`config.mk`:
```
export PLATFORM = asap7
export DESIGN_NAME = uart_rx_byte
export DESIGN_NICKNAME = d
export VERILOG_FILES = /design/src/rtl/uart_rx_byte_pkg.sv /design/src/rtl/uart_rx_sync.sv /design/src/rtl/uart_rx_byte.sv
export SDC_FILE = /design/constraint.sdc
export NUM_CORES = 1
export LEC_CHECK = 0
export BUFFER_PORTS_ARGS = -buffer_cell BUFx4_ASAP7_75t_R
export CAP_MARGIN = 30
export CORE_MARGIN = 2.5
export CORE_UTILIZATION = 63
export CORNER = WC
export CTS_CLUSTER_SIZE = 28
export DETAILED_ROUTE_END_ITERATION = 12
export GPL_ROUTABILITY_DRIVEN = 0
export PLACE_DENSITY = 0.85
export RECOVER_POWER = 25
export SYNTH_ARGS = -nofsm -noshare
export SYNTH_HDL_FRONTEND = slang
export SYNTH_SLANG_ARGS = --single-unit
export TNS_END_PERCENT = 5
```
`constraint.sdc`:
```
# times in ps, capacitances in fF
create_clock -name i_clock -period 610 [get_ports i_clock]
set_clock_uncertainty 15 [all_clocks]
set_input_delay 152.5 -clock i_clock [delete_from_list [all_inputs] [get_ports i_clock]]
set_output_delay 152.5 -clock i_clock [all_outputs]
set_load 2 [all_outputs]
```
`src/rtl/uart_rx_byte_pkg.sv`:
```
// Shared UART receive definitions: FSM state encoding, default bit period, frame length.
// The frame length follows the UART_RX_PARITY_EN build option.
package uart_rx_byte_pkg;

    typedef enum logic [2:0] {
        IDLE   = 3'd0,
        START  = 3'd1,
        DATA   = 3'd2,
        PARITY = 3'd3,
        STOP   = 3'd4
    } rx_state_e;

    localparam int UART_DEFAULT_CLKS_PER_BIT = 16;

`ifdef UART_RX_PARITY_EN
    localparam int UART_FRAME_BITS = 11;
`else
    localparam int UART_FRAME_BITS = 10;
`endif

endpackage

```
`src/rtl/uart_rx_sync.sv`:
```
// Metastability flop chain for an asynchronous line that idles high.
// Every stage resets to 1 so a reset never looks like a start bit.
module uart_rx_sync #(
    parameter int STAGES = 2
) (
    input  logic i_clock,
    input  logic i_reset_n,
    input  logic i_d,
    output logic o_q
);

    logic [STAGES-1:0] sync_q;

    always_ff @(posedge i_clock) begin
        if (!i_reset_n) begin
            sync_q <= '1;
        end else begin
            sync_q <= {sync_q[STAGES-2:0], i_d};
        end
    end

    assign o_q = sync_q[STAGES-1];

endmodule

```
`src/rtl/uart_rx_byte.sv`:
```
// 8N1 UART byte receiver with single-cycle byte strobes and error pulses.
// Define UART_RX_PARITY_EN for 8E1 framing with the o_rx_parity_err output.
module uart_rx_byte
    import uart_rx_byte_pkg::*;
#(
    parameter int CLKS_PER_BIT = UART_DEFAULT_CLKS_PER_BIT,
    parameter int SYNC_STAGES  = 2
) (
    input  logic       i_clock,
    input  logic       i_reset_n,
    input  logic       i_uart_rx,
    output logic [7:0] o_rx_byte_data,
    output logic       o_rx_byte_recv_sig,
    output logic       o_rx_frame_err,
    output logic       o_rx_busy
`ifdef UART_RX_PARITY_EN
    ,
    output logic       o_rx_parity_err
`endif
);

    localparam int CNT_W = $clog2(CLKS_PER_BIT);
    localparam logic [CNT_W-1:0] HALF_M1 = CNT_W'(CLKS_PER_BIT / 2 - 1);
    localparam logic [CNT_W-1:0] BIT_M1  = CNT_W'(CLKS_PER_BIT - 1);

    logic             rx_s;
    rx_state_e        state_q;
    logic             armed_q;
    logic [CNT_W-1:0] cnt_q;
    logic [2:0]       bit_q;
    logic [7:0]       shift_q;
    logic [7:0]       shift_d;
    logic [7:0]       data_q;
    logic             recv_q;
    logic             ferr_q;
    logic             busy_q;
    logic             cnt_zero;
    logic [CNT_W-1:0] cnt_dec;
`ifdef UART_RX_PARITY_EN
    logic             par_bad_q;
    logic             perr_q;
`endif

    uart_rx_sync #(
        .STAGES (SYNC_STAGES)
    ) u_sync (
        .i_clock   (i_clock),
        .i_reset_n (i_reset_n),
        .i_d       (i_uart_rx),
        .o_q       (rx_s)
    );

    assign cnt_zero = (cnt_q == '0);
    assign cnt_dec  = cnt_q - CNT_W'(1);
    assign shift_d  = {rx_s, shift_q[7:1]};

    always_ff @(posedge i_clock) begin
        if (!i_reset_n) begin
            state_q   <= IDLE;
            armed_q   <= 1'b0;
            cnt_q     <= BIT_M1;
            bit_q     <= 3'd0;
            data_q    <= 8'h00;
            recv_q    <= 1'b0;
            ferr_q    <= 1'b0;
            busy_q    <= 1'b0;
`ifdef UART_RX_PARITY_EN
            par_bad_q <= 1'b0;
            perr_q    <= 1'b0;
`endif
        end else begin
            recv_q <= 1'b0;
            ferr_q <= 1'b0;
`ifdef UART_RX_PARITY_EN
            perr_q <= 1'b0;
`endif
            case (state_q)
                IDLE: begin
                    if (armed_q && !rx_s) begin
                        state_q <= START;
                        cnt_q   <= HALF_M1;
                        busy_q  <= 1'b1;
                    end else if (!armed_q) begin
                        // Arm only after a full bit period of continuous idle-high line
                        if (!rx_s) begin
                            cnt_q <= BIT_M1;
                        end else if (cnt_zero) begin
                            armed_q <= 1'b1;
                        end else begin
                            cnt_q <= cnt_dec;
                        end
                    end
                end
                START: begin
                    if (!cnt_zero) begin
                        cnt_q <= cnt_dec;
                    end else if (rx_s) begin
                        state_q <= IDLE;
                        busy_q  <= 1'b0;
                    end else begin
                        state_q <= DATA;
                        cnt_q   <= BIT_M1;
                        bit_q   <= 3'd0;
                    end
                end
                DATA: begin
                    if (!cnt_zero) begin
                        cnt_q <= cnt_dec;
                    end else begin
                        shift_q <= shift_d;
                        bit_q   <= bit_q + 3'd1;
                        cnt_q   <= BIT_M1;
                        if (bit_q == 3'd7) begin
`ifdef UART_RX_PARITY_EN
                            state_q <= PARITY;
`else
                            state_q <= STOP;
`endif
                        end
                    end
                end
`ifdef UART_RX_PARITY_EN
                PARITY: begin
                    if (!cnt_zero) begin
                        cnt_q <= cnt_dec;
                    end else begin
                        par_bad_q <= (^shift_q) ^ rx_s;
                        state_q   <= STOP;
                        cnt_q     <= BIT_M1;
                    end
                end
`endif
                STOP: begin
                    if (!cnt_zero) begin
                        cnt_q <= cnt_dec;
                    end else begin
                        state_q <= IDLE;
                        busy_q  <= 1'b0;
                        cnt_q   <= BIT_M1;
                        // A framing error wins over parity and forces a fresh idle period
                        if (!rx_s) begin
                            ferr_q  <= 1'b1;
                            armed_q <= 1'b0;
                        end
`ifdef UART_RX_PARITY_EN
                        else if (par_bad_q) begin
                            perr_q <= 1'b1;
                        end
`endif
                        else begin
                            data_q <= shift_q;
                            recv_q <= 1'b1;
                        end
                    end
                end
                default: begin
                    state_q <= IDLE;
                    busy_q  <= 1'b0;
                end
            endcase
        end
    end

    assign o_rx_byte_data     = data_q;
    assign o_rx_byte_recv_sig = recv_q;
    assign o_rx_frame_err     = ferr_q;
    assign o_rx_busy          = busy_q;
`ifdef UART_RX_PARITY_EN
    assign o_rx_parity_err    = perr_q;
`endif

endmodule

```
==> flow_summary.ini, run 1 <==
[sta]
setup_tns_ps = 0
tightest_slew_ps = 202
max_slew_margin_pct = 36.8
finalSetupViolations = 0
drv_slew = 0
rsz0062_at_grt = false
post-route-min-period_ps = 483
finalWorstSetupSlack_ps = 127
post-route-period-util_pct = 79.2
hold_viol_final = 0
max_freq_mhz = 2070

[logic_synthesis]
synth_cells = 189
ys_seq_elements = 32
yosysSeqAreaShare_pct = 40.4
yosys_warnings = 1
syn_nets = 192
syn_area_um2 = 23.1
yosys.cell_types.count = 28
syn_avg_cell_area_um2 = 0.122

[clock_network]
post-cts-setup-buffers = 0
cts_tree = built
cts_buffer_depth = 2
cts_resized = 0
hold_buffers = 0
cts_root_buf = BUFx2
clk_pin_slew_ps = 42
clk_latency_ps = 74
htree_num_levels = 2
cts_buffers = 5
clock_sinks = 32

[critical_path]
critPathSlowestCell = AND3x1
critical_path.max_fanout = 16
path_class = reg2reg
cp_top_family = simple AND/OR/NAND/NOR gates
reg2reg_slack_ps = 127
cpMostUsedCell = AND3x1
cp.required_ps = 648
critPathCaptureType = flop
worstPathArrival_ps = 521
crit_path_cell_trace = INVx2 -> AND3x1 -> AND3x1 -> OA21x2
cp_slowest_stage_delay_ps = 131
critPathLaunchType = flop
worst-path-buf-inv = 1

[pwr]
vdd_drop_max_v = 0.000758
total_power_mw = 0.0816
cellLeakagePower_nw = 346
powerDensity_nw_per_um2 = 3360

[place]
dp_slack_ps = 137
dp_hpwl_um = 253
port_buffers = 13

[floorplanning]
rows = 21
coreArea_um2 = 34.0
die_area_um2 = 122
chipWidth_um = 11.1
ios = 14
initial_core_util_pct = 68.0
die_h_um = 11.1

[route]
avgViaCountPerCell = 6.37
drc = 0
drtIter0Drc = 32
antenna_left = 0
wl_per_cell_um = 1.48
wl_um = 342
num_vias = 1472
drt-pass1-iter-count = 4

[global_routing]
grt_pass1_wl_um = 560
grt_usage_pct = 3.48
grt_max_degree = 23
grt_pass1_vias = 1289
gr-total-overflow = 0

[finish]
antenna_cells = 0
drive_above_1_share_pct = 33.3
syn_to_final_growth_pct = 4.92
final_util_pct = 71.3
nNetsFinal = 191

[worst_hold_path]
worstHoldPathType = reg2reg

[flow_run]
max_cap_viol_count = 0

[run_status]
outcome = finished clean
-- routing by layer --
layer | vias up | wire, um | GRT usage (%)
M5 | 0 | 11 | 1.37
M2 | 771 | 142 | 7.73
M6 | 0 | 0 | 0
M7 | - | 0 | 0
M3 | 74 | 155 | 6.11
M1 | 613 | - | -
M4 | 14 | 32 | 1.89
-- registers in the layout, indices dropped and copies added (netlist names), 2 cells and up --
register	flops
shift_q	8
o_rx_byte_data	8
cnt_q	4
state_q	3
u_sync.sync_q	2
bit_q	3
-- report_power, final --
group | switching [mW] | internal (mW) | leakage, nW
combinational | 0.00199 | 0.00222 | 252
clock | 0.0153 | 0.0113 | 8.49
sequential | 0.000944 | 0.0494 | 84.9
-- layout by cell type (no fill, tap or decap), drive strengths merged --
cell type   n
BUF        21
OR2         2
AND2        7
AND4        3
OA211      12
INV        33
NAND2      22
AO32        1
AOI211      1
AND3       11
MAJ         1
AND5        3
XOR2        1
OR3         6
OA33        2
AO21        8
OAI21       2
AOI21       3
DFFHQN     32
OR4         2
OA21       16
-- worst paths after layout --
check / end / cells after the start / start
max: shift_q[5] / 4 / state_q[1]
min reg2reg: u_sync.sync_q[1] / 1 / u_sync.sync_q[0]
max reg2reg: shift_q[5] / 4 / state_q[1]
min: u_sync.sync_q[1] / 1 / u_sync.sync_q[0]
-- layout make-up --
type	count	area (um^2)
multi-input combinational	103	10.3
fill	178	9.74
sequential	32	9.33
inverter	33	1.46
timing repair buffer	13	1.30
tap	42	1.22
clock buffer	8	0.627
-- kinds of logic after synthesis --
kind of cell | count (synthesis) | share of synthesized area (%)
and+or+nand+nor | 56 | 22.2
buffers and inverters | 54 | 15.0
AOI/OAI and AO/OA | 45 | 21.2
DFF | 32 | 40.4
xor gates and xnor gates | 1 | 0.694
adders and majority gates | 1 | 0.568
-- stage by stage --
step / cell area, um^2 / cells / hold slack [ps]
3_3_place_gp: 23.7 / 223 / 55.0
2_1_floorplan: 23.1 / 189 / 52.4
3_5_place_dp: 23.7 / 223 / 55.0
4_1_cts: 24.3 / 231 / 55.3
5_1_grt: 24.2 / 231 / 55.8
6_report: 24.2 / 231 / 54.8
-- synth_stat cells (all sizes together) --
cell type   n  area share, %
OAI21       2            1.0
BUF        21            8.6
INV        33            6.3
OR4         2           0.88
DFFHQN     32             40
AND5        3            1.5
NAND2      22            8.3
AOI211      1           0.76
AND2        7            2.9
OR3         6            2.3
AO21        8            3.0
AOI21       3            1.5
XOR2        1           0.69
MAJ         1           0.57
OA21       16            7.1
AO32        1           0.50
AND3       11            4.2
OR2         2           0.76
AND4        3            1.4
OA33        2            1.3
OA211      12            6.1
No activity file was read; power rests on OpenSTA's default activity.
==> run 2, diff against run 1 <==
CORE_UTILIZATION = 53   (was 63)
PLACE_DENSITY = 0.76   (was 0.85)
clock period = 430 ps   (was 610 ps; I/O delays follow)
==> run 2 against run 1 <==
  * Critical path depth unchanged
  * First-iteration DRC count decreased by 19%
  * Power increased by 46%
  * Register-to-register slack got worse by 100 ps
  * Global-route usage decreased by 0.22 points
  * Via count increased by 4.3%
  * Clock-buffer cell count decreased by 1
  * Maximum frequency increased by 19%
  * Sequential cell count unchanged
  * Core utilization decreased by 9.4 points
  * Sequential share of layout area decreased by 1.4 points
  * Critical path type unchanged
==> flow_summary.ini, run 2 (synthesis results as in run 1) <==
[critical_path]
critPathCaptureType = flop
r2r_cells = 4
startpoint = state_q[2]
cp.required_ps = 470
cpMostUsedCell = AND3x1
cp_top_family = flip-flops
cp_slowest_stage_delay_ps = 135
cp-endpoint = shift_q[5]
r2r_start = state_q[2]
critPathLaunchType = flop
path_class = reg2reg
worstPathArrival_ps = 444
worst-path-buf-inv = 1
critPathSlowestCell = DFFHQNx1
reg2reg_slack_ps = 25
crit_path_cell_trace = AND3x1 -> AND3x1 -> BUFx3 -> OA21x2
r2r_end = shift_q[5]
crit_cells = 4
critical_path.max_fanout = 16

[pwr]
seqPwrFrac_pct = 59.5
p_sw_share_pct = 22.1
p_int_mw = 0.0924
powerDensity_nw_per_um2 = 4740
vdd_drop_max_v = 0.00213
total_power_mw = 0.119
pwr-share-comb_pct = 6.2
switchingPower_mw = 0.0263
cellLeakagePower_nw = 367
p_clk_share_pct = 34.2

[floorplanning]
die_h_um = 11.6
die_area_um2 = 135
ios = 14
initial_core_util_pct = 57.0
coreArea_um2 = 40.6
chipWidth_um = 11.6
rows = 23

[place]
dp_hpwl_um = 265
placed_area_um2 = 24.5
place_inst = 237
port_buffers = 13

[global_routing]
grt_max_degree = 23
grt_pass1_vias = 1350
gr-total-overflow = 0
grt_pass1_wl_um = 586
grt_usage_pct = 3.25

[route]
wl_m4_um = 34
drc = 0
wl_m3_um = 164
wl_per_cell_um = 1.45
num_vias = 1536
route.layer.m2.wl_um = 149
wl_um = 354
avgViaCountPerCell = 6.30
antenna_left = 0
drtIter0Drc = 26
drt-pass1-iter-count = 4

[clock_network]
clk_pin_slew_ps = 44
clk_latency_ps = 74
cts_root_buf = BUFx2
htree_num_levels = 2
cts_tree = built
cts_buffer_depth = 2
cts_buffers = 5
clock_sinks = 32
hold_buffers = 0
cts_resized = 0
post-cts-setup-buffers = 0

[finish]
seqCellArea_um2 = 9.33
drive_above_1_share_pct = 36.9
mostFrequentLayoutCells = INVx1, DFFHQNx1, NAND2x1, OA21x2, BUFx2
nNetsFinal = 201
fillerInstances = 214
multi_input_area_um2 = 10.3
syn_to_final_growth_pct = 8.77
fin_cells = 244
antenna_cells = 0
final_area_um2 = 25.1
final_util_pct = 61.9

[sta]
finalSetupViolations = 0
tightest_slew_ps = 128
max_slew_margin_pct = 60.1
post-route-period-util_pct = 94.1
rsz0062_at_grt = false
max_freq_mhz = 2470
hold_viol_final = 0
setup_tns_ps = 0
post-route-min-period_ps = 405
drv_slew = 0

[run_status]
outcome = finished clean

[flow_run]
max_cap_viol_count = 0

[worst_hold_path]
worstHoldPathType = reg2reg
worstHoldPathCells = 1
run 2: cell count changes in the layout (fill, tap and decap cells not counted), sizes merged:
cell  previous run  this run
BUF             21        30
run 2: power by group through the flow:
stage	clock (mW)	combinational (mW)	sequential (mW)
after floorplan	0	0.00590	0.0740
after global placement	0	0.00742	0.0739
after detailed placement	0	0.00748	0.0739
after CTS	0.0410	0.00751	0.0709
after global routing	0.0429	0.00781	0.0709
final	0.0408	0.00742	0.0709
run 2: worst min path at each step:
| stage | slack, ps | from | end |
|---|---|---|---|
| floorplan | 52 | u_sync.sync_q[0] | u_sync.sync_q[1] |
| global placement | 53 | u_sync.sync_q[0] | u_sync.sync_q[1] |
| detailed placement | 53 | u_sync.sync_q[0] | u_sync.sync_q[1] |
| CTS | 52 | u_sync.sync_q[0] | u_sync.sync_q[1] |
| global route | 54 | i_uart_rx | u_sync.sync_q[0] |
| finish | 52 | u_sync.sync_q[0] | u_sync.sync_q[1] |
run 2: worst reg2reg max path, stage by stage, from the launching register on:
cell	delay, ps
DFFHQNx1	135
AND3x1	87
AND3x1	48
BUFx3	53
OA21x2	47
run 2: layout make-up:
type	count	area share, %
multi-input combinational	103	41.1
sequential	32	37.1
timing repair buffer	23	8.12
clock buffer	7	2.55
tap	46	5.34
inverter	33	5.80
run 2: metrics by stage:
| step | hold slack (ps) | worst slack [ps] |
|---|---|---|
| finish | 52.2 | 25.2 |
| global route | 53.9 | 14.1 |
| CTS | 52.4 | 27.5 |
| detailed placement | 52.8 | 33.2 |
| global placement | 52.8 | 38.8 |
| floorplan | 52.4 | 14.8 |
run 2: metal layers:
metal	GRT usage, %	part of all wire, %
M7	0	0
M6	0	0
M5	0.990	1.4
M4	1.62	9.6
M3	5.84	46
M2	7.45	42
==> run 3, diff against run 2 <==
CORE_MARGIN = 1.2   (was 2.5)
MAX_ROUTING_LAYER = M5   (was default)
==> run 3 against run 2 <==
  * Sequential share of layout area shrank 0.21 points
  * Largest cell class unchanged
  * Clock-buffer cell count did not move
  * Via count fell by 0.72%
  * First-iteration DRC count down 31%
  * Sequential cell count unchanged
  * Worst hold slack better by 1.6 ps
  * Largest power group unchanged
==> flow_summary.ini, run 3 (synthesis results as in run 1) <==
[route]
num_vias = 1525
wl_um = 357
drt-pass1-iter-count = 2
drc = 0
avgViaCountPerCell = 6.20
drtIter0Drc = 18
antenna_left = 0
wl_per_cell_um = 1.45

[floorplanning]
die_h_um = 9.00
rows = 23
die_area_um2 = 81.1
chipWidth_um = 9.00
initial_core_util_pct = 57.0
ios = 14
coreArea_um2 = 40.6

[pwr]
switchingPower_mw = 0.0275
p_sw_share_pct = 22.7
total_power_mw = 0.121
powerDensity_nw_per_um2 = 4790
seqPwrFrac_pct = 58.6
vdd_drop_max_v = 0.00161
p_clk_share_pct = 35.2
cellLeakagePower_nw = 370
pwr-share-comb_pct = 6.2
p_int_mw = 0.0931

[clock_network]
cts_root_buf = BUFx2
cts_buffers = 5
cts_tree = built
clk_pin_slew_ps = 48
clk_latency_ps = 76
cts_buffer_depth = 2
cts_resized = 0
clock_sinks = 32
hold_buffers = 0
post-cts-setup-buffers = 0
htree_num_levels = 2

[sta]
drv_slew = 0
hold_viol_final = 0
setup_tns_ps = 0
tightest_slew_ps = 112
post-route-period-util_pct = 94.5
post-route-min-period_ps = 406
finalSetupViolations = 0
max_freq_mhz = 2460
max_slew_margin_pct = 64.9
rsz0062_at_grt = false

[critical_path]
startpoint = cnt_q[2]
r2r_cells = 5
critPathCaptureType = flop
crit_cells = 5
critical_path.max_fanout = 16
r2r_end = o_rx_byte_data[5]
r2r_start = cnt_q[2]
critPathLaunchType = flop
cp.required_ps = 488
cp_slowest_stage_delay_ps = 99
reg2reg_slack_ps = 24
worstPathArrival_ps = 464
critPathSlowestCell = DFFHQNx1
worst-path-buf-inv = 0
cp_top_family = simple AND/OR/NAND/NOR gates
cp-endpoint = o_rx_byte_data[5]
crit_path_cell_trace = AND4x1 -> AND4x2 -> AND2x4 -> NAND2x1 -> OA211x2
path_class = reg2reg

[global_routing]
gr-total-overflow = 0
grt_pass1_vias = 1412
grt_usage_pct = 7.59
grt_max_degree = 23
grt_pass1_wl_um = 602

[finish]
fin_cells = 246
nNetsFinal = 202
antenna_cells = 0
fillerInstances = 216
syn_to_final_growth_pct = 9.40
drive_above_1_share_pct = 37.5
mostFrequentLayoutCells = INVx1, DFFHQNx1, NAND2x1, BUFx2, OA21x2

[worst_hold_path]
min-delay-start = u_sync.sync_q[0]
worstHoldPathType = reg2reg

[place]
place_inst = 238
dp_hpwl_um = 265
port_buffers = 13

[flow_run]
max_cap_viol_count = 0

[run_status]
outcome = finished clean
-- run 3: cell type report --
type / instances / area [um^2] / share of cell area [%]
flip-flops and latches: 32 / 9.33 / 36.9
clock inverters: 1 / 0.0729 / 0.288
well taps: 46 / 1.34 / 5.31
multi-input cells: 103 / 10.3 / 40.8
clock buffers: 7 / 0.642 / 2.54
inverters: 33 / 1.46 / 5.77
repair buffers: 24 / 2.11 / 8.36
-- run 3: worst min path at each step --
stage	to	slack [ps]	depth (start not counted)
after floorplan	u_sync.sync_q[1]	52	1
after global placement	u_sync.sync_q[1]	53	1
after detailed placement	u_sync.sync_q[1]	54	1
after CTS	u_sync.sync_q[1]	53	2
after global routing	u_sync.sync_q[0]	51	2
final	u_sync.sync_q[1]	54	1
-- run 3: worst register-to-register path, stage by stage (launching register included) --
cell and delay (ps):
DFFHQNx1 99, AND4x1 95, AND4x2 69, AND2x4 50, NAND2x1 20, OA211x2 55
-- run 3: power groups by stage --
stage               combinational (mW)  sequential (mW)  clock, mW
global route                   0.00797           0.0709     0.0456
CTS                            0.00760           0.0709     0.0434
global placement               0.00738           0.0739          0
finish                         0.00754           0.0709     0.0426
floorplan                      0.00590           0.0740          0
detailed placement             0.00759           0.0739          0
-- run 3: per-stage QoR --
stage / worst slack (ps) / util, % / hold slack, ps / area [um^2]
3_3_place_gp: 40.5 / 60.6 / 52.9 / 24.6
6_report: 23.5 / 62.3 / 53.8 / 25.3
5_1_grt: 11.9 / 62.3 / 50.5 / 25.3
3_5_place_dp: 34.5 / 60.6 / 54.0 / 24.6
2_1_floorplan: 14.8 / - / 52.4 / 23.1
4_1_cts: 26.2 / 62.4 / 52.5 / 25.3
-- run 3: per-layer routing --
metal / vias up / wire length, um / track usage (%)
M5: 0 / 7 / 1.56
M7: - / 0 / -
M6: 0 / 0 / -
M2: 823 / 150 / 12.9
M3: 58 / 173 / 11.3
M4: 9 / 25 / 2.48
M1: 635 / - / -
